This design was run with a modified .lib file in place of the original IHP SG13G2 PDK's. Gate delays, capacitances and power were changed (see the excerpt below), so these are not the results of the original IHP SG13G2. The PDK's .lef, .gds and wire RC files are unchanged.

## config.mk

```make
export PLATFORM = ihp-sg13g2
export DESIGN_NAME = riscv_run_monitor
export DESIGN_NICKNAME = d
export VERILOG_FILES = /design/src/rtl/riscv_run_monitor.sv
export SDC_FILE = /design/constraint.sdc
export NUM_CORES = 1
export LEC_CHECK = 0
export ABC_AREA = 1
export ABC_CLOCK_PERIOD_IN_PS = 2200
export BUFFER_PORTS_ARGS = -buffer_cell sg13g2_buf_2
export CAP_MARGIN = 40
export CORE_UTILIZATION = 30
export DETAILED_ROUTE_END_ITERATION = 10
export GPL_ROUTABILITY_DRIVEN = 0
export HOLD_SLACK_MARGIN = 0.08
export LIB_FILES = /design/modified/sg13g2_stdcell_typ_1p20V_25C.lib
export SETUP_SLACK_MARGIN = 0.2
export SLEW_MARGIN = 20
export SYNTH_ARGS = -nofsm -noshare
export SYNTH_HDL_FRONTEND = slang
export SYNTH_SLANG_ARGS = --single-unit
export TNS_END_PERCENT = 20
```

## constraint.sdc

```tcl
create_clock -name clk -period 2.2 [get_ports clk]
set_input_delay 0.11 -clock clk [delete_from_list [all_inputs] [get_ports clk]]
set_output_delay 0.11 -clock clk [all_outputs]
set_load 0.03 [all_outputs]
```

## src/rtl/riscv_run_monitor.sv

```systemverilog
// rtl/riscv_run_monitor.sv - run supervisor: PASS/FAIL/HANG/TIMEOUT verdict, cycle and store counters
// Optional store trace enabled by defining RUN_MONITOR_STORE_TRACE_EN.
module riscv_run_monitor #(
  parameter int              XLEN        = 32,
  parameter logic [XLEN-1:0] SIG_ADDR    = 32'd100,
  parameter logic [XLEN-1:0] PASS_DATA   = 32'd25,
  parameter int              MAX_CYCLES  = 1000,
  parameter int              HANG_CYCLES = 4,
  parameter int              CNT_W       = 32,
  parameter int              TRACE_DEPTH = 8
) (
  input  logic                           clk,
  input  logic                           reset,
  input  logic                           mem_write,
  input  logic [XLEN-1:0]                data_addr,
  input  logic [XLEN-1:0]                wr_data,
  input  logic [XLEN-1:0]                pc,
  output logic                           done,
  output logic [2:0]                     status,
  output logic [CNT_W-1:0]               cycle_count,
  output logic [CNT_W-1:0]               store_count
`ifdef RUN_MONITOR_STORE_TRACE_EN
  ,
  input  logic [$clog2(TRACE_DEPTH)-1:0] trace_idx,
  output logic [XLEN-1:0]                trace_addr,
  output logic [XLEN-1:0]                trace_data,
  output logic                           trace_valid
`endif
);

  localparam int HW = $clog2(HANG_CYCLES + 1);

  typedef enum logic [2:0] {
    S_RUN     = 3'd0,
    S_PASS    = 3'd1,
    S_FAIL    = 3'd2,
    S_HANG    = 3'd3,
    S_TIMEOUT = 3'd4
  } state_t;

  state_t          state, state_nxt;
  logic [HW-1:0]   hang_cnt;
  logic [XLEN-1:0] last_pc;
  logic            sig_hit;
  logic            pc_rep;
  logic            in_run;

  assign sig_hit = mem_write && (data_addr == SIG_ADDR);
  assign pc_rep  = (pc == last_pc);
  assign in_run  = (state == S_RUN);
  assign status  = state;
  assign done    = !in_run;

  // Verdict register; terminal states hold until reset.
  always_ff @(posedge clk) begin
    if (reset) state <= S_RUN;
    else       state <= state_nxt;
  end

  // Verdict selection from RUN, signature store first, then hang, then budget.
  always_comb begin
    state_nxt = state;
    if (in_run) begin
      if (sig_hit && (wr_data == PASS_DATA))
        state_nxt = S_PASS;
      else if (sig_hit)
        state_nxt = S_FAIL;
      else if ((hang_cnt == HW'(HANG_CYCLES - 1)) && pc_rep)
        state_nxt = S_HANG;
      else if (cycle_count == CNT_W'(MAX_CYCLES - 1))
        state_nxt = S_TIMEOUT;
    end
  end

  // Saturating counters and pc-repeat tracking; all frozen once a verdict exists.
  always_ff @(posedge clk) begin
    if (reset) begin
      cycle_count <= '0;
      store_count <= '0;
      hang_cnt    <= '0;
      last_pc     <= '0;
    end else if (in_run) begin
      if (cycle_count != '1)
        cycle_count <= cycle_count + 1'b1;
      if (mem_write && (store_count != '1))
        store_count <= store_count + 1'b1;
      last_pc <= pc;
      if (!pc_rep)
        hang_cnt <= '0;
      else if (hang_cnt != HW'(HANG_CYCLES))
        hang_cnt <= hang_cnt + 1'b1;
    end
  end

`ifdef RUN_MONITOR_STORE_TRACE_EN
  localparam int TW = $clog2(TRACE_DEPTH);

  logic [XLEN-1:0] tr_addr [TRACE_DEPTH];
  logic [XLEN-1:0] tr_data [TRACE_DEPTH];
  logic [TW-1:0]   wptr;
  logic [TW:0]     fill;
  logic [TW-1:0]   rd_ptr;

  // Trace entries carry no reset; validity is tracked by the fill count.
  always_ff @(posedge clk) begin
    if (in_run && mem_write && !reset) begin
      tr_addr[wptr] <= data_addr;
      tr_data[wptr] <= wr_data;
    end
  end

  // Write pointer wraps naturally; fill count saturates at the depth.
  always_ff @(posedge clk) begin
    if (reset) begin
      wptr <= '0;
      fill <= '0;
    end else if (in_run && mem_write) begin
      wptr <= wptr + 1'b1;
      if (fill != (TW + 1)'(TRACE_DEPTH))
        fill <= fill + 1'b1;
    end
  end

  // Index 0 is the most recent store.
  assign rd_ptr      = wptr - 1'b1 - trace_idx;
  assign trace_addr  = tr_addr[rd_ptr];
  assign trace_data  = tr_data[rd_ptr];
  assign trace_valid = ({1'b0, trace_idx} < fill);
`endif

endmodule

```

## ihp-sg13g2_excerpts/config.mk

```make
# Excerpt of ihp-sg13g2/config.mk
# The design's config.mk overrides what is set with ?=.
export DONT_USE_CELLS += \
sg13g2_lgcp_1 \
sg13g2_sighold \
sg13g2_slgcp_1 \
sg13g2_dfrbp_2
export MIN_ROUTING_LAYER    ?= Metal2
export MAX_ROUTING_LAYER    ?= Metal5
```

## ihp-sg13g2_excerpts/tech.lef

```lef
# Excerpt of ihp-sg13g2/lef/sg13g2_tech.lef
LAYER Metal2
  TYPE ROUTING ;
  DIRECTION VERTICAL ;
  PITCH 0.48 ;
  WIDTH 0.20 ;
END Metal2
LAYER Metal3
  TYPE ROUTING ;
  DIRECTION HORIZONTAL ;
  PITCH 0.42 ;
  WIDTH 0.20 ;
END Metal3
LAYER Metal4
  TYPE ROUTING ;
  DIRECTION VERTICAL ;
  PITCH 0.48 ;
  WIDTH 0.20 ;
END Metal4
LAYER Metal5
  TYPE ROUTING ;
  DIRECTION HORIZONTAL ;
  PITCH 0.42 ;
  WIDTH 0.20 ;
END Metal5
# Excerpt of ihp-sg13g2/lef/sg13g2_stdcell.lef
SITE CoreSite
  CLASS CORE ;
  SIZE 0.48 BY 3.78 ;
END CoreSite
```

## ihp-sg13g2_excerpts/setRC.tcl

```tcl
# Excerpt of ihp-sg13g2/setRC.tcl
# kohm/um and pF/um, for estimates until the routed wires are extracted.
set_layer_rc -layer Metal2 -resistance 2.53519E-03 -capacitance 1.69121E-04
set_layer_rc -layer Metal3 -resistance 1.54329E-03 -capacitance 1.82832E-04
set_layer_rc -layer Metal4 -resistance 6.31424E-04 -capacitance 1.66454E-04
set_layer_rc -layer Metal5 -resistance 6.84051E-04 -capacitance 8.57431E-05
set_wire_rc -signal -resistance 2.07259E-03 -capacitance 1.73072E-04
set_wire_rc -clock -resistance 2.48603E-03 -capacitance 1.44812E-04
```

## ihp-sg13g2_excerpts/modified/cells.lib

```liberty
/* modified .lib (not the original values) */
/* An excerpt, not the whole library; the values are the modified ones that the flow read. It holds,
   for a selection of cell families, the type with the most total area after synthesis of the first
   run. Some cells of the worst setup path after synthesis of the first run are included. Delay
   tables are given for some arcs of that path, cut to the rows and columns near its slews and
   loads. Further tables are examples, with their first few index points only. Other cells,
   attributes and tables are omitted. */
/* /design/modified/sg13g2_stdcell_typ_1p20V_25C.lib (modified) */
library (sg13g2_stdcell_typ_1p20V_25C) {
  delay_model : table_lookup;
  capacitive_load_unit (1,pf);
  leakage_power_unit : "1pW";
  time_unit : "1ns";
  voltage_unit : "1V";
  input_threshold_pct_fall : 50;
  input_threshold_pct_rise : 50;
  nom_voltage : 1.2;
  output_threshold_pct_fall : 50;
  output_threshold_pct_rise : 50;
  slew_lower_threshold_pct_fall : 20;
  slew_lower_threshold_pct_rise : 20;
  slew_upper_threshold_pct_fall : 80;
  slew_upper_threshold_pct_rise : 80;
  power_lut_template (POWER_7x7ds1) {
    variable_1 : input_transition_time;
    variable_2 : total_output_net_capacitance;
  }
  lu_table_template (TIMING_DELAY_7x7ds1) {
    variable_1 : input_net_transition;
    variable_2 : total_output_net_capacitance;
  }
  power_lut_template (passive_POWER_7x1ds1) {
    variable_1 : input_transition_time;
  }
  cell (sg13g2_a21oi_1) {
    area : 9.072;
    cell_leakage_power : 44.646;
    pin (Y) {
      direction : "output";
      function : "!((A1*A2)+B1)";
      timing () {
        related_pin : "A1";
        timing_sense : negative_unate;
        timing_type : combinational;
        cell_rise (TIMING_DELAY_7x7ds1) {
          index_1 ("0.0186, 0.0966");
          index_2 ("0.001, 0.0234");
          values ( \
            "0.041281, 0.157259", \
            "0.0639301, 0.185823" \
          );
        }
      }
    }
    pin (A1) {
      direction : "input";
      capacitance : 0.00283308;
    }
    pin (A2) {
      direction : "input";
      capacitance : 0.00286652;
    }
    pin (B1) {
      direction : "input";
      capacitance : 0.00270559;
    }
  }
  cell (sg13g2_and3_1) {
    area : 12.7008;
    cell_leakage_power : 95.3303;
    pin (X) {
      direction : "output";
      function : "(A*B*C)";
      timing () {
        related_pin : "A";
        timing_sense : positive_unate;
        timing_type : combinational;
        cell_rise (TIMING_DELAY_7x7ds1) {
          index_1 ("0.0186, 0.0966");
          index_2 ("0.001, 0.0234, 0.039");
          values ( \
            "0.0737183, 0.135717, 0.171766", \
            "0.099794, 0.162211, 0.198497" \
          );
        }
      }
    }
    pin (A) {
      direction : "input";
      capacitance : 0.00258643;
    }
    pin (B) {
      direction : "input";
      capacitance : 0.0025647;
    }
    pin (C) {
      direction : "input";
      capacitance : 0.00257293;
    }
  }
  cell (sg13g2_buf_1) {
    area : 7.2576;
    cell_leakage_power : 72.8092;
    pin (X) {
      direction : "output";
      function : "A";
    }
    pin (A) {
      direction : "input";
      capacitance : 0.00201442;
    }
  }
  cell (sg13g2_buf_8) {
    area : 23.5872;
    pin (X) {
      direction : "output";
      function : "A";
      timing () {
        related_pin : "A";
        timing_sense : positive_unate;
        timing_type : combinational;
        cell_rise (TIMING_DELAY_7x7ds1) {
          index_1 ("0.0186, 0.0966, 0.174");
          index_2 ("0.001, 0.1872, 0.312");
          values ( \
            "0.0581052, 0.133859, 0.179481", \
            "0.0974256, 0.174403, 0.21987", \
            "0.123007, 0.202026, 0.247395" \
          );
        }
      }
    }
    pin (A) {
      direction : "input";
      capacitance : 0.00762354;
    }
  }
  cell (sg13g2_dfrbpq_1) {
    area : 48.9888;
    cell_leakage_power : 229.732;
    pin (Q) {
      direction : "output";
      function : "IQ";
      timing () {
        related_pin : "CLK";
        timing_sense : non_unate;
        timing_type : rising_edge;
        cell_rise (TIMING_DELAY_7x7ds1) {
          index_1 ("0.0186, 0.0966, 0.174");
          index_2 ("0.039, 0.0648");
          values ( \
            "0.33109, 0.420928", \
            "0.378918, 0.468307", \
            "0.410839, 0.500215" \
          );
        }
      }
    }
    pin (CLK) {
      direction : "input";
      capacitance : 0.00279738;
      internal_power () {
        rise_power (passive_POWER_7x1ds1) {
          index_1 ("0.0186, 0.0966");
          values ( \
            "0.0131457, 0.012686" \
          );
        }
      }
    }
    pin (D) {
      direction : "input";
      capacitance : 0.00143382;
    }
    pin (RESET_B) {
      direction : "input";
      capacitance : 0.00513753;
    }
    ff (IQ,IQN) {
      clear : "RESET_B'";
      clocked_on : "CLK";
      next_state : "D";
    }
  }
  cell (sg13g2_inv_1) {
    area : 5.4432;
    cell_leakage_power : 54.1828;
    pin (Y) {
      direction : "output";
      function : "!(A)";
      internal_power () {
        related_pin : "A";
        rise_power (POWER_7x7ds1) {
          index_1 ("0.0186, 0.0966");
          index_2 ("0.001, 0.0234");
          values ( \
            "0.00174613, 0.00224541", \
            "0.00174561, 0.00196748" \
          );
        }
      }
    }
    pin (A) {
      direction : "input";
      capacitance : 0.00249468;
    }
  }
  cell (sg13g2_inv_8) {
    area : 18.144;
    pin (Y) {
      direction : "output";
      function : "!(A)";
      timing () {
        related_pin : "A";
        timing_sense : negative_unate;
        timing_type : combinational;
        cell_fall (TIMING_DELAY_7x7ds1) {
          index_1 ("0.0186, 0.0966");
          index_2 ("0.001, 0.1872");
          values ( \
            "0.0116341, 0.0527895", \
            "0.0226919, 0.0860568" \
          );
        }
      }
    }
    pin (A) {
      direction : "input";
      capacitance : 0.0195321;
    }
  }
  cell (sg13g2_nand2_1) {
    area : 7.2576;
    cell_leakage_power : 47.9349;
    pin (Y) {
      direction : "output";
      function : "!(A*B)";
    }
    pin (A) {
      direction : "input";
      capacitance : 0.0034054;
    }
    pin (B) {
      direction : "input";
      capacitance : 0.00351418;
    }
  }
  cell (sg13g2_nand3_1) {
    area : 9.072;
    pin (Y) {
      direction : "output";
      function : "!(A*B*C)";
      timing () {
        related_pin : "A";
        timing_sense : negative_unate;
        timing_type : combinational;
        cell_fall (TIMING_DELAY_7x7ds1) {
          index_1 ("0.0186, 0.0966, 0.174");
          index_2 ("0.001, 0.0234");
          values ( \
            "0.038658, 0.158614", \
            "0.0610901, 0.191031", \
            "0.0753572, 0.22205" \
          );
        }
      }
    }
    pin (A) {
      direction : "input";
      capacitance : 0.00339813;
    }
    pin (B) {
      direction : "input";
      capacitance : 0.0035512;
    }
    pin (C) {
      direction : "input";
      capacitance : 0.00351542;
    }
  }
  cell (sg13g2_nor2_1) {
    area : 7.2576;
    cell_leakage_power : 43.9495;
    pin (Y) {
      direction : "output";
      function : "!(A+B)";
      internal_power () {
        related_pin : "B";
        rise_power (POWER_7x7ds1) {
          index_1 ("0.0186, 0.0966");
          index_2 ("0.001, 0.0234, 0.039");
          values ( \
            "0.00188939, 0.00224278, 0.0022449", \
            "0.00181883, 0.00202853, 0.00205858" \
          );
        }
      }
    }
    pin (A) {
      direction : "input";
      capacitance : 0.0026758;
    }
    pin (B) {
      direction : "input";
      capacitance : 0.00256877;
    }
  }
  cell (sg13g2_nor4_2) {
    area : 21.7728;
    pin (Y) {
      direction : "output";
      function : "!(A+B+C+D)";
      timing () {
        related_pin : "A";
        timing_sense : negative_unate;
        timing_type : combinational;
        cell_rise (TIMING_DELAY_7x7ds1) {
          index_1 ("0.0186, 0.0966");
          index_2 ("0.001, 0.0468, 0.078");
          values ( \
            "0.0911873, 0.316613, 0.467805", \
            "0.112061, 0.337938, 0.489673" \
          );
        }
      }
    }
    pin (A) {
      direction : "input";
      capacitance : 0.00506781;
    }
    pin (B) {
      direction : "input";
      capacitance : 0.0050311;
    }
    pin (C) {
      direction : "input";
      capacitance : 0.00499141;
    }
    pin (D) {
      direction : "input";
      capacitance : 0.00486989;
    }
  }
  cell (sg13g2_o21ai_1) {
    area : 9.072;
    cell_leakage_power : 78.5168;
    pin (Y) {
      direction : "output";
      function : "!((A1+A2)*B1)";
      timing () {
        related_pin : "A1";
        timing_sense : negative_unate;
        timing_type : combinational;
        cell_rise (TIMING_DELAY_7x7ds1) {
          index_1 ("0.0186, 0.0966, 0.174");
          index_2 ("0.001, 0.0234, 0.039");
          values ( \
            "0.0721888, 0.241517, 0.357463", \
            "0.102976, 0.276515, 0.392766", \
            "0.122995, 0.306466, 0.423143" \
          );
        }
      }
    }
    pin (A1) {
      direction : "input";
      capacitance : 0.00293325;
    }
    pin (A2) {
      direction : "input";
      capacitance : 0.00290632;
    }
    pin (B1) {
      direction : "input";
      capacitance : 0.00279238;
    }
  }
  cell (sg13g2_tiehi) {
    area : 7.2576;
    cell_leakage_power : 32.517;
    pin (L_HI) {
      direction : "output";
      function : "1";
    }
  }
  cell (sg13g2_xnor2_1) {
    area : 14.5152;
    cell_leakage_power : 89.5928;
    pin (Y) {
      direction : "output";
      function : "!(A^B)";
      timing () {
        related_pin : "A";
        timing_sense : non_unate;
        timing_type : combinational;
        cell_rise (TIMING_DELAY_7x7ds1) {
          index_1 ("0.0186, 0.0966");
          index_2 ("0.001, 0.0234");
          values ( \
            "0.0451488, 0.154724", \
            "0.0680084, 0.181424" \
          );
        }
      }
    }
    pin (A) {
      direction : "input";
      capacitance : 0.00539692;
    }
    pin (B) {
      direction : "input";
      capacitance : 0.00488478;
    }
  }
}
```

# results with the modified .lib
Yosys cells after proc, flatten, opt, wreduce, memory -nomap -nowiden --
Cells that the tools add are included.
Word-level totals: output and inout bits 68, register bits after elaboration 102, logic and storage cells 34
Operators by class: mux-type cells 6, reductions and logical operators 11, eq/ne operators 9, $add $sub $neg 3
Operators by type and width (number):
- $add 32x1->32 const B | 2
- $ne 32x32->1 const B | 2
- $eq 32x10->1 const B | 1
- $eq 32x32->1 | 1
- $eq 32x5->1 const B | 1
- $eq 32x7->1 const B | 1
- $mux 3 | 6
- $reduce_and 2->1 | 4
- $logic_and 1x1->1 | 4
- $reduce_bool 4->1 | 1
- $add 3x1->3 const B | 1
- $eq 3x2->1 const B | 1
- $logic_not 3->1 | 1
- $ne 3x3->1 const B | 1
- $ne 2x1->1 const B | 1
- $logic_not 1->1 | 1

Depth between registers and ports, before layout --
Gate-level depths: netlist of the first run.
word-level depth 5, depth in mapped cells 18, depth with buffers taken out 16

Worst setup path after synthesis of the first run --
Ideal clock, no wire load.
kind register -> register, from register cycle_count[2], to register cycle_count[17], period minus slack after synthesis 2123 ps, setup slack 77 ps, data required time 2052 ps, stages on the path, launching flop included 18, arrival time 1975 ps, path buffers 2, cell sequence dfrbpq_1 > inv_2 > nor4_2 > nand3_1 > nor4_2 > nand3_1 > nor3_2 > nand3_1 > nor3_2 > nand3_1 > nor3_2 > nand3_1 > nor3_2 > buf_8 > inv_8 > buf_16 > a21oi_1 > nor2_2
On the way: longest elaborated chain between the ends 2
Ends and longest elaborated chain:
- start: declaration | line 20 | output logic [CNT_W-1:0] cycle_count,
- start signal: assignment | line 84 | cycle_count <= cycle_count + 1'b1;
- parallel branches: the longest is 2 deep, another holds $add 32x1->32
Several ways; the timed one is not identified. A chain may end at the register's enable or synchronous reset.

Final worst setup path of the first run --
from register cycle_count[2], to register cycle_count[12]
The elaborated chain is that of the path after synthesis.

Use of the excerpt's cells after synthesis of the first run --
Instances and area:
- dfrbpq_1 | number 102, area 4996.9 um^2
- nor2_1 | number 119, area 863.7 um^2
- inv_1 | number 112, area 609.6 um^2
- xnor2_1 | number 40, area 580.6 um^2
- a21oi_1 | number 63, area 571.5 um^2
- o21ai_1 | number 37, area 335.7 um^2
- nand2_1 | number 28, area 203.2 um^2
- buf_1 | number 23, area 166.9 um^2
- nand3_1 | number 18, area 163.3 um^2
- nor4_2 | number 3, area 65.3 um^2
- and3_1 | number 5, area 63.5 um^2
- buf_8 | number 2, area 47.2 um^2
- inv_8 | number 1, area 18.1 um^2
- tiehi | number 1, area 7.3 um^2
- types not in the excerpt (18) | number 211, area 2262.3 um^2
- all cells | number 765, area 10955.0 um^2

Cell delays on the worst setup path before layout of the first run --
Ideal clock, no wire load.
Launch: kind register -> register, launch clock arrival 0.0000 ns
Arcs:
- dfrbpq_1 | timing arc CLK to Q, edge in and out rise to rise, input slew 0.0000 ns, output load 0.0451 pF, cell delay 0.3410 ns
- inv_2 | timing arc A to Y, edge in and out rise to fall, input slew 0.2376 ns, output load 0.0051 pF, cell delay 0.0428 ns
- nor4_2 | timing arc A to Y, edge in and out fall to rise, input slew 0.0329 ns, output load 0.0112 pF, cell delay 0.1452 ns
- nand3_1 | timing arc A to Y, edge in and out rise to fall, input slew 0.1288 ns, output load 0.0122 pF, cell delay 0.1355 ns
- nor4_2 | timing arc D to Y, edge in and out fall to rise, input slew 0.1258 ns, output load 0.0060 pF, cell delay 0.1017 ns
- nand3_1 | timing arc A to Y, edge in and out rise to fall, input slew 0.1013 ns, output load 0.0098 pF, cell delay 0.1132 ns
- nor3_2 | timing arc C to Y, edge in and out fall to rise, input slew 0.1106 ns, output load 0.0060 pF, cell delay 0.0786 ns
- nand3_1 | timing arc A to Y, edge in and out rise to fall, input slew 0.0720 ns, output load 0.0146 pF, cell delay 0.1308 ns
- nor3_2 | timing arc C to Y, edge in and out fall to rise, input slew 0.1423 ns, output load 0.0156 pF, cell delay 0.1221 ns
- nand3_1 | timing arc A to Y, edge in and out rise to fall, input slew 0.1205 ns, output load 0.0146 pF, cell delay 0.1474 ns
- nor3_2 | timing arc C to Y, edge in and out fall to rise, input slew 0.1454 ns, output load 0.0118 pF, cell delay 0.1076 ns
- nand3_1 | timing arc A to Y, edge in and out rise to fall, input slew 0.1032 ns, output load 0.0097 pF, cell delay 0.1132 ns
- nor3_2 | timing arc C to Y, edge in and out fall to rise, input slew 0.1140 ns, output load 0.0078 pF, cell delay 0.0859 ns
- buf_8 | timing arc A to X, edge in and out rise to rise, input slew 0.0806 ns, output load 0.0484 pF, cell delay 0.1089 ns
- inv_8 | timing arc A to Y, edge in and out rise to fall, input slew 0.0413 ns, output load 0.0533 pF, cell delay 0.0282 ns
- buf_16 | timing arc A to X, edge in and out fall to fall, input slew 0.0220 ns, output load 0.0312 pF, cell delay 0.0729 ns
- a21oi_1 | timing arc A1 to Y, edge in and out fall to rise, input slew 0.0228 ns, output load 0.0051 pF, cell delay 0.0636 ns
- nor2_2 | timing arc A to Y, edge in and out rise to fall, input slew 0.0808 ns, output load 0.0014 pF, cell delay 0.0366 ns
End of the path: arrival time 1.9752 ns, data required time 2.0524 ns, setup slack 0.0772 ns

# results with the modified .lib
==> impl_metrics.env, run 1 <==
export IMPL_run_status="finished, violations left"
export IMPL_failed_checks="max-fanout violations"
export IMPL_grt_max_degree=17
export IMPL_fin_crit_ns=2.00
export IMPL_post_drt_wl_per_cell_um=21.3
export IMPL_synth_ff_latch_count=102
export IMPL_portBuffers=166
export IMPL_count_of_tritonroute_iterations_in_the_first_routing_pass=5
export IMPL_layout_drive_gt1_share=0.247
export IMPL_initial_utilization=0.304
export IMPL_syn_area_per_cell_sq_um=14.3
export IMPL_first_global_vias=5955
export IMPL_metal3_wirelength_mm=10.8
export IMPL_timing_critical_path_fanout_max=5
export IMPL_slew_violations=0
export IMPL_total_power_mw=5.54
export IMPL_max_slew_worst_pin_slew_ns=0.245
export IMPL_via_count=6049
export IMPL_fp_dieH_um=226
export IMPL_cpPeakStageDelay_ns=0.26
export IMPL_leakage_nw=763
export IMPL_critical_path_required_ns=2.34
export IMPL_tns_ns=0
export IMPL_drc_errors=0
export IMPL_netlist_area_pre_place_sq_mm=0.0110
export IMPL_tritoncts="done"
export IMPL_layout_area_overhead_vs_synth_pct=43.3
export IMPL_detailroute_wirelength_metal4_um=489
export IMPL_arrival_ns=2.14
export IMPL_endpoint_kind="flip-flop"
export IMPL_fmax_ghz=0.500
export IMPL_synth_yosys_seq_area_share=0.456
export IMPL_netlist_cell_type_count=32
export IMPL_routed_wirelength_mm=25.7
export IMPL_fp_dieW_um=226
export IMPL_worst_path_most_repeated_cell="sg13g2_buf_1"
export IMPL_final_nets=1292
export IMPL_antenna_found_initial=0
export IMPL_relSlewSlack=0.902
export IMPL_first_iter_violations=235
export IMPL_number_of_levels_in_the_clock_h_tree=4
export IMPL_design_core_area_sq_mm=0.0360
export IMPL_detail_route_wirelength_metal2_mm=14.4
export IMPL_num_tap_cells=0
export IMPL_fanout_violations=1
export IMPL_synthFlopType="sg13g2_dfrbpq_1"
export IMPL_cts_sink_count=102
export IMPL_worst_path_max_delay_cell="sg13g2_dfrbpq_2"
export IMPL_setup_repair_after_global_routing_missed_its_margin="yes"
export IMPL_clk_latency_ns=0.30
export IMPL_std_cell_rows=50
export IMPL_antenna_cells=0
export IMPL_max_cap_violations=0
export IMPL_dp_hpwl_mm=19.7
export IMPL_finalHoldViolCount=0
export IMPL_grt_ovfl_total=0
export IMPL_number_of_inserted_filler_cells_in_the_final_layout=2235
export IMPL_maximum_vdd_drop_v=0.00552
export IMPL_clock_skew_final_ns=0.00485
export IMPL_wire_length_of_the_first_global_routing_pass_mm=38.6
export IMPL_syn_instance_count=765
export IMPL_setup_worst_path_class="reg -> reg"
export IMPL_ys_warnings_count=1
export IMPL_numCtsBuffers=17
export IMPL_setup_violations=0
export IMPL_die_area_sq_mm=0.0511
export IMPL_dr_vias_cell=5.02
export IMPL_worst_setup_hold_path_clk_slew_ns=0.03
export IMPL_hold_class="in -> reg"
export IMPL_setup_worst_path_start_class="flip-flop"
export IMPL_pin_count=167
export IMPL_pwr_dens_mw_per_mm2=353
export IMPL_path_cells="inv_2, nor4_2, nand3_1, buf_1, buf_1, buf_1, buf_1, buf_1, buf_1, buf_1, buf_1, buf_1, buf_1, buf_1, buf_1, buf_1, buf_2, nor2_2, inv_2, nor2_2, nand3_1, nor2_2, nor2_1, nor3_2"
export IMPL_final_period_utilization=0.909
export IMPL_antenna_left=0
export IMPL_all_layer_global_routing_usage=0.0650
export IMPL_cts_root_buffer_cell="sg13g2_buf_8"
export IMPL_clockBufferDepth=2
-- registers in the layout (all words and copies together) (netlist names) --
signal,flops
cycle_count,32
last_pc,32
store_count,32
hang_cnt,3
status,3
-- final cells by class --
cell class              count  area, sq um  share of cell area
inverters                 115          648              0.0413
clock buffers              32          931              0.0593
multi-input cells         513         5100               0.325
tie cells                 102          740              0.0472
repair buffers            342         3260               0.208
flip-flops and latches    102         5020               0.320
-- timing repair --
item	4_1_cts	5_1_grt
setup buffers	29	48
resized for setup	4	39
endpoints found under the hold margin	36	0
hold buffers	33	0
pin swaps	3	10
cloned	0	0
endpoints found under the setup margin	56	64
-- synth_stat cells, types with 2 or more instances --
library cell / count / area (sq um)
sg13g2_nor2_1: 119 / 864
sg13g2_inv_1: 112 / 610
sg13g2_dfrbpq_1: 102 / 5000
sg13g2_nor3_1: 90 / 816
sg13g2_a21oi_1: 63 / 572
sg13g2_xnor2_1: 40 / 581
sg13g2_o21ai_1: 37 / 336
sg13g2_nand2_1: 28 / 203
sg13g2_buf_1: 23 / 167
sg13g2_nor4_1: 22 / 240
sg13g2_nand3_1: 18 / 163
sg13g2_nand4_1: 17 / 185
sg13g2_nand2_2: 14 / 152
sg13g2_nor3_2: 14 / 229
sg13g2_nor2_2: 11 / 120
sg13g2_a22oi_1: 8 / 86.8
sg13g2_nor2b_1: 7 / 63.5
sg13g2_buf_2: 6 / 54.4
sg13g2_and2_1: 5 / 45.4
sg13g2_and3_1: 5 / 63.5
sg13g2_xor2_1: 5 / 72.6
sg13g2_nand2b_1: 4 / 36.3
sg13g2_nor4_2: 3 / 65.3
sg13g2_buf_16: 2 / 90.7
sg13g2_buf_8: 2 / 47.2
sg13g2_inv_2: 2 / 14.5
-- placed cells by master (no fill, tap or decap), types with 3 or more instances in the layout --
cell type and n:
sg13g2_buf_2 173, sg13g2_buf_1 131, sg13g2_nor2_1 113, sg13g2_inv_1 109
sg13g2_tiehi 102, sg13g2_dfrbpq_1 92, sg13g2_nor3_1 77, sg13g2_a21oi_1 59
sg13g2_xnor2_1 40, sg13g2_o21ai_1 37, sg13g2_dlygate4sd3_1 33, sg13g2_nor3_2 27
sg13g2_nand2_1 26, sg13g2_nor4_1 21, sg13g2_nand3_1 18, sg13g2_nand4_1 17
sg13g2_nor2_2 17, sg13g2_buf_16 17, sg13g2_nand2_2 16, sg13g2_buf_4 12
sg13g2_dfrbpq_2 10, sg13g2_a22oi_1 8, sg13g2_buf_8 8, sg13g2_inv_2 5
sg13g2_and3_1 5, sg13g2_xor2_1 5, sg13g2_nor2b_1 5, sg13g2_and2_1 5
sg13g2_a21oi_2 5, sg13g2_nor4_2 4, sg13g2_nand2b_1 4, sg13g2_nor2b_2 3
-- final timing paths --
kind              slack (ns)           start         endpoint  cells past startpoint
setup / recovery        0.20  cycle_count[2]  cycle_count[12]                     24
hold reg to reg         0.34  cycle_count[6]   cycle_count[6]                      2
hold / removal          0.10       mem_write  store_count[31]                      5
setup reg to reg        0.20  cycle_count[2]  cycle_count[12]                     24
-- metrics by stage --
step	utilization	instances	instance area (sq um)	hold WS, ns	setup WS, ns
after floorplan	-	866	11700	0.206	0.146
after global placement	0.372	1064	13400	0.280	0.0991
after detailed placement	0.372	1064	13400	0.283	0.0540
after CTS	0.420	1158	15100	0.0914	0.197
after global routing	0.436	1206	15700	0.0932	0.0677
final	0.436	1206	15700	0.105	0.200
-- logic make-up (layout without fill, tap and decap cells) --
family                 Yosys count  in the layout  share of synthesized area
flip-flops                     102            102                      0.456
buffers and inverters          149            489                     0.0927
AND/OR/NAND/NOR                358            358                      0.297
AO/OA/AOI/OAI                  110            110                     0.0934
other                            1            102                   0.000662
XOR/XNOR                        45             45                     0.0596
-- report_power, final --
part | switching, mW | total, mW | internal (mW)
Clock | 0.564 | 2.06 | 1.49
Sequential | 0.0359 | 3.11 | 3.07
Combinational | 0.179 | 0.376 | 0.196
Total | 0.780 | 5.54 | 4.76
-- per-layer routing --
| metal | part of all wire | vias to the layer above | track usage |
|---|---|---|---|
| Metal1 | - | 3368 | - |
| Metal3 | 0.42 | 90 | 0.103 |
| Metal2 | 0.56 | 2591 | 0.163 |
| Metal4 | 0.019 | 0 | 0.000257 |
| Metal5 | 0 | - | 0 |
-- critical path: cells and delay by family, from the launching register on --
kind | cells | cell delay (ns)
buffers and inverters | 16 | 1.04
and+or+nand+nor | 8 | 0.54
DFF | 1 | 0.26
No activity file was read; power rests on OpenSTA's default activity.
==> run 2, diff against run 1 <==
--- a/config.mk
+++ b/config.mk
@@ -5,7 +5,6 @@
 export SDC_FILE = /design/constraint.sdc
 export NUM_CORES = 1
 export LEC_CHECK = 0
-export ABC_AREA = 1
 export ABC_CLOCK_PERIOD_IN_PS = 2200
 export BUFFER_PORTS_ARGS = -buffer_cell sg13g2_buf_2
 export CAP_MARGIN = 40
# results with the modified .lib
==> impl_metrics.env, run 2 <==
export IMPL_run_status="finished, violations left"
export IMPL_failed_checks="max-fanout violations"
export IMPL_clockBufferDepth=2
export IMPL_clock_skew_final_ns=0.00555
export IMPL_max_slew_worst_pin_slew_ns=0.371
export IMPL_die_area_sq_mm=0.0515
export IMPL_final_period_utilization=0.803
export IMPL_fp_dieW_um=227
export IMPL_num_tap_cells=0
export IMPL_dr_vias_cell=5.55
export IMPL_fmax_ghz=0.566
export IMPL_cts_root_buffer_cell="sg13g2_buf_8"
export IMPL_grt_max_degree=17
export IMPL_layout_area_overhead_vs_synth_pct=30.7
export IMPL_post_drt_wl_per_cell_um=24.5
export IMPL_commonest_cells_after_routing_fill_and_taps_aside="sg13g2_buf_2, sg13g2_dfrbpq_1, sg13g2_tiehi"
export IMPL_worst_path_most_repeated_cell="sg13g2_buf_1"
export IMPL_fanout_violations=1
export IMPL_path_cells="nor3_2, inv_4, buf_1, buf_2, buf_1, buf_1, buf_2"
export IMPL_netlist_top_cells_count="sg13g2_dfrbpq_1, sg13g2_nand2_1, sg13g2_a21oi_1"
export IMPL_maximum_vdd_drop_v=0.00757
export IMPL_synth_ff_latch_count=102
export IMPL_worst_setup_hold_path_clk_slew_ns=0.03
export IMPL_cts_sink_count=102
export IMPL_antenna_found_initial=0
export IMPL_antenna_left=0
export IMPL_synthFlopType="sg13g2_dfrbpq_1"
export IMPL_antenna_cells=0
export IMPL_tns_ns=0
export IMPL_std_cell_rows=50
export IMPL_timing_final_ws_setup_ns=0.434
export IMPL_setup_worst_path_class="reg -> out"
export IMPL_timing_critical_path_fanout_max=8
export IMPL_design_core_area_sq_mm=0.0362
export IMPL_grt_ovfl_total=0
export IMPL_syn_instance_count=689
export IMPL_utilization=0.399
export IMPL_most_common_cell_after_layout_fill_and_taps_aside="sg13g2_buf_2"
export IMPL_number_of_levels_in_the_clock_h_tree=4
export IMPL_leakage_nw=805
export IMPL_critical_path_required_ns=2.09
export IMPL_post_synth_top_count_cell="sg13g2_dfrbpq_1"
export IMPL_relSlewSlack=0.852
export IMPL_setup_worst_path_start_class="flip-flop"
export IMPL_fin_crit_ns=1.77
export IMPL_portBuffers=166
export IMPL_hold_class="in -> reg"
export IMPL_fp_dieH_um=227
export IMPL_first_iter_violations=257
export IMPL_worst_path_max_delay_cell="sg13g2_dfrbpq_1"
export IMPL_all_layer_global_routing_usage=0.0643
export IMPL_layout_drive_gt1_share=0.218
export IMPL_drc_errors=0
export IMPL_largest_registers="cycle_count x32, last_pc x32, store_count x32"
export IMPL_syn_area_per_cell_sq_um=16.0
export IMPL_endpoint_kind="output pin"
export IMPL_tritoncts="done"
export IMPL_synth_yosys_seq_area_share=0.453
export IMPL_numCtsBuffers=17
export IMPL_dp_hpwl_mm=19.4
export IMPL_pin_count=167
export IMPL_finalHoldViolCount=0
export IMPL_synth_top_cell_area_share=0.453
export IMPL_netlist_area_pre_place_sq_mm=0.0110
export IMPL_ys_warnings_count=1
export IMPL_setup_repair_after_global_routing_missed_its_margin="no"
export IMPL_pwr_dens_mw_per_mm2=369
export IMPL_whs_ns=0.114
export IMPL_via_count=5588
export IMPL_first_global_vias=5660
export IMPL_critical_path_startpoint="status[0]"
export IMPL_top_area_cells_in_the_synthesized_netlist="sg13g2_dfrbpq_1, sg13g2_nand2_1, sg13g2_a21oi_1"
export IMPL_count_of_tritonroute_iterations_in_the_first_routing_pass=4
export IMPL_routed_wirelength_mm=24.7
export IMPL_synth_largest_area_cell="sg13g2_dfrbpq_1"
export IMPL_hold_start="wr_data[3]"
export IMPL_final_nets=1098
export IMPL_wire_length_of_the_first_global_routing_pass_mm=38.4
export IMPL_stdcell_count=1007
export IMPL_setup_violations=0
export IMPL_arrival_ns=1.66
export IMPL_initial_utilization=0.305
export IMPL_critical_path_reg2reg_startpoint="store_count[8]"
export IMPL_post_place_cells=942
export IMPL_netlist_cell_type_count=34
export IMPL_clk_latency_ns=0.30
export IMPL_dp_worst_setup_slack_ns=0.539
export IMPL_slew_violations=0
export IMPL_max_cap_violations=0
export IMPL_cpPeakStageDelay_ns=0.28
[run 2: cell count changes after synthesis, moves of 19 or more]
cell	delta
sg13g2_inv_1	-89
sg13g2_nor2_1	-78
sg13g2_nor3_1	-69
sg13g2_nand2_1	+58
sg13g2_mux2_1	+24
sg13g2_or3_1	+22
sg13g2_nor2b_1	+19
[run 2: final cells by class]
type / count / area, sq um
Clock buffer: 27 / 894
Fill cell: 2273 / 21800
Inverter: 24 / 136
Multi-Input combinational cell: 508 / 5280
Sequential cell: 102 / 5000
Tie cell: 102 / 740
Timing Repair Buffer: 244 / 2380
[run 2: through the flow]
step,total power [mW],instance area (sq um)
finish,5.33,14400
global route,5.47,14400
CTS,5.37,14400
detailed placement,3.28,13000
global placement,3.28,13000
floorplan,3.17,11800
[run 2: path summary, 6_finish.rpt]
check / end / slack (ns) / depth (start not counted)
setup / recovery: done / 0.43 / 7
hold / removal: status[0] / 0.11 / 5
setup reg to reg: store_count[8] / 0.53 / 6
hold reg to reg: last_pc[13] / 0.35 / 2
[run 2: critical path: cells and delay by family (launching register included)]
family / cells / cell delay, ns
buf+inv: 6 / 1.00
flops: 1 / 0.28
simple gates: 1 / 0.09
[run 2: timing repair]
action / CTS / global route
resized for setup: 0 / 1
setup buffers: 0 / 5
setup endpoints to repair: 0 / 1
hold buffers: 33 / 0
endpoints found under the hold margin: 36 / 0
[run 2: per-layer routing]
layer   up-vias  wire (um)  track usage
Metal5        -          0            0
Metal4        0        462            0
Metal3       64      10500        0.101
Metal2     2491      13700        0.162
Metal1     3033          -            -
[run 2: logic make-up after synthesis]
family	synth area share
compound gates	0.0920
xor+xnor	0.0447
buf+inv	0.0682
simple gates	0.302
other cells	0.000657
mux	0.0394
flops	0.453
[run 2: power breakdown]
part	internal, mW	switching [mW]	total [mW]
clock	1.46	0.568	2.03
sequential	3.03	0.0181	3.04
combinational	0.141	0.108	0.249
total	4.63	0.694	5.33
==> run 3, diff against run 2 <==
--- a/config.mk
+++ b/config.mk
@@ -5,7 +5,7 @@
 export SDC_FILE = /design/constraint.sdc
 export NUM_CORES = 1
 export LEC_CHECK = 0
-export ABC_CLOCK_PERIOD_IN_PS = 2200
+export ABC_CLOCK_PERIOD_IN_PS = 1600
 export BUFFER_PORTS_ARGS = -buffer_cell sg13g2_buf_2
 export CAP_MARGIN = 40
 export CORE_UTILIZATION = 30
==> constraint.sdc (replaced) <==
create_clock -name clk -period 1.6 [get_ports clk]
set_input_delay 0.08 -clock clk [delete_from_list [all_inputs] [get_ports clk]]
set_output_delay 0.08 -clock clk [all_outputs]
set_load 0.03 [all_outputs]
# results with the modified .lib
==> impl_metrics.env, run 3 (same netlist as run 2, synthesis figures left out) <==
export IMPL_run_status="finished, violations left"
export IMPL_failed_checks="max-fanout violations"
export IMPL_design_core_area_sq_mm=0.0362
export IMPL_most_common_cell_after_layout_fill_and_taps_aside="sg13g2_buf_2"
export IMPL_commonest_cells_after_routing_fill_and_taps_aside="sg13g2_buf_2, sg13g2_tiehi, sg13g2_dfrbpq_1"
export IMPL_first_global_vias=5821
export IMPL_metal3_wirelength_mm=11.2
export IMPL_total_power_mw=7.39
export IMPL_final_nets=1151
export IMPL_finalHoldViolCount=0
export IMPL_slew_violations=0
export IMPL_fanout_violations=1
export IMPL_std_cell_rows=50
export IMPL_sequentialPowerShare=0.567
export IMPL_fp_dieH_um=227
export IMPL_clk_latency_ns=0.30
export IMPL_fp_dieW_um=227
export IMPL_p_clk_frac=0.385
export IMPL_cts_root_buffer_cell="sg13g2_buf_8"
export IMPL_numCtsBuffers=17
export IMPL_maximum_vdd_drop_v=0.0135
export IMPL_all_layer_global_routing_usage=0.0657
export IMPL_max_cap_violations=0
export IMPL_setup_worst_path_start_class="flip-flop"
export IMPL_wire_length_of_the_first_global_routing_pass_mm=39.3
export IMPL_drc_errors=0
export IMPL_clockBufferDepth=2
export IMPL_detail_route_wirelength_metal2_mm=14.0
export IMPL_worst_setup_hold_path_clk_slew_ns=0.03
export IMPL_leakage_nw=792
export IMPL_path_cells="nand3_1, or3_2, nor4_2, buf_1, nor3_2, mux2_1"
export IMPL_setup_worst_path_class="reg -> reg"
export IMPL_detailroute_wirelength_metal4_um=588
export IMPL_pwr_dens_mw_per_mm2=490
export IMPL_count_of_tritonroute_iterations_in_the_first_routing_pass=4
export IMPL_largest_registers="cycle_count x32, last_pc x32, store_count x32"
export IMPL_hold_class="in -> reg"
export IMPL_post_place_cells=980
export IMPL_via_count=5857
export IMPL_setup_violations=0
export IMPL_num_tap_cells=0
export IMPL_routed_wirelength_mm=25.8
export IMPL_antenna_cells=0
export IMPL_cts_sink_count=102
export IMPL_power_frac_comb=0.048
export IMPL_cpPeakStageDelay_ns=0.28
export IMPL_post_drt_wl_per_cell_um=24.2
export IMPL_antenna_found_initial=0
export IMPL_setup_repair_after_global_routing_missed_its_margin="yes"
export IMPL_critical_path_required_ns=1.75
export IMPL_total_switching_power_mw=0.969
export IMPL_power_report_internal_total_mw=6.42
export IMPL_tns_ns=0
export IMPL_portBuffers=166
export IMPL_initial_utilization=0.305
export IMPL_antenna_left=0
export IMPL_stdcell_count=1065
export IMPL_grt_max_degree=17
export IMPL_dp_hpwl_mm=20.0
export IMPL_tritoncts="done"
export IMPL_timing_critical_path_fanout_max=6
export IMPL_endpoint_kind="flip-flop"
export IMPL_relSlewSlack=0.868
export IMPL_first_iter_violations=229
export IMPL_clock_skew_final_ns=0.00837
export IMPL_fin_crit_ns=1.42
export IMPL_arrival_ns=1.56
export IMPL_final_period_utilization=0.886
export IMPL_layout_area_overhead_vs_synth_pct=36.5
export IMPL_grt_ovfl_total=0
export IMPL_pin_count=167
export IMPL_layout_drive_gt1_share=0.230
export IMPL_dp_worst_setup_slack_ns=0.116
export IMPL_number_of_levels_in_the_clock_h_tree=4
export IMPL_worst_path_max_delay_cell="sg13g2_or3_2"
export IMPL_die_area_sq_mm=0.0515
export IMPL_timing_final_ws_setup_ns=0.183
export IMPL_fmax_ghz=0.706
export IMPL_power_switching_fraction=0.131
export IMPL_max_slew_worst_pin_slew_ns=0.332
export IMPL_dr_vias_cell=5.50
[run 3: cell types whose count changed in the layout (fill, tap and decap cells not counted), sizes merged]
cell and change:
buf +52, dlygate4sd3 +6
[run 3: metrics by stage]
step | cell area (sq um) | util | hold WS (ns)
detailed placement | 13300 | 0.367 | 0.269
finish | 15100 | 0.416 | 0.0997
global placement | 13300 | 0.367 | 0.267
CTS | 14900 | 0.412 | 0.0829
floorplan | 11800 | - | 0.186
global route | 15100 | 0.416 | 0.0857
[run 3: critical path: cells and delay by family (launching register included)]
kind	cells	cell delay, ns
flops	1	0.26
simple gates	4	0.68
mux	1	0.14
buf+inv	1	0.19
[run 3: path summary, 6_finish.rpt]
| kind | slack [ns] | to | startpoint | depth (start not counted) |
|---|---|---|---|---|
| max | 0.18 | cycle_count[10] | cycle_count[5] | 6 |
| min | 0.1 | status[0] | wr_data[29] | 6 |
| max reg2reg | 0.18 | cycle_count[10] | cycle_count[5] | 6 |
| min reg2reg | 0.35 | last_pc[24] | last_pc[24] | 2 |
[run 3: timing repair]
item,4_1_cts,5_1_grt
endpoints found under the setup margin,49,84
pin swaps,7,3
hold buffers,37,2
resized for setup,11,13
endpoints found under the hold margin,40,1
setup buffers,9,5
[run 3: cell type report]
cell class | instances | area (sq um)
Clock buffer | 32 | 931
Fill cell | 2225 | 21100
Inverter | 24 | 136
Multi-Input combinational cell | 508 | 5280
Sequential cell | 102 | 5020
Tie cell | 102 | 740
Timing Repair Buffer | 297 | 2970
[run 3: power by group through the flow]
stage	clock network, mW	logic, mW	registers, mW
finish	2.85	0.356	4.19
global route	3.02	0.392	4.19
CTS	2.92	0.347	4.18
detailed placement	0	0.286	4.23
global placement	0	0.283	4.22
floorplan	0	0.139	4.23
[run 3: metal layers]
layer / track usage / share of wire / vias up
Metal5: 0 / 0 / -
Metal4: 0.000510 / 0.023 / 0
Metal3: 0.103 / 0.44 / 103
Metal2: 0.166 / 0.54 / 2615
Metal1: - / - / 3139
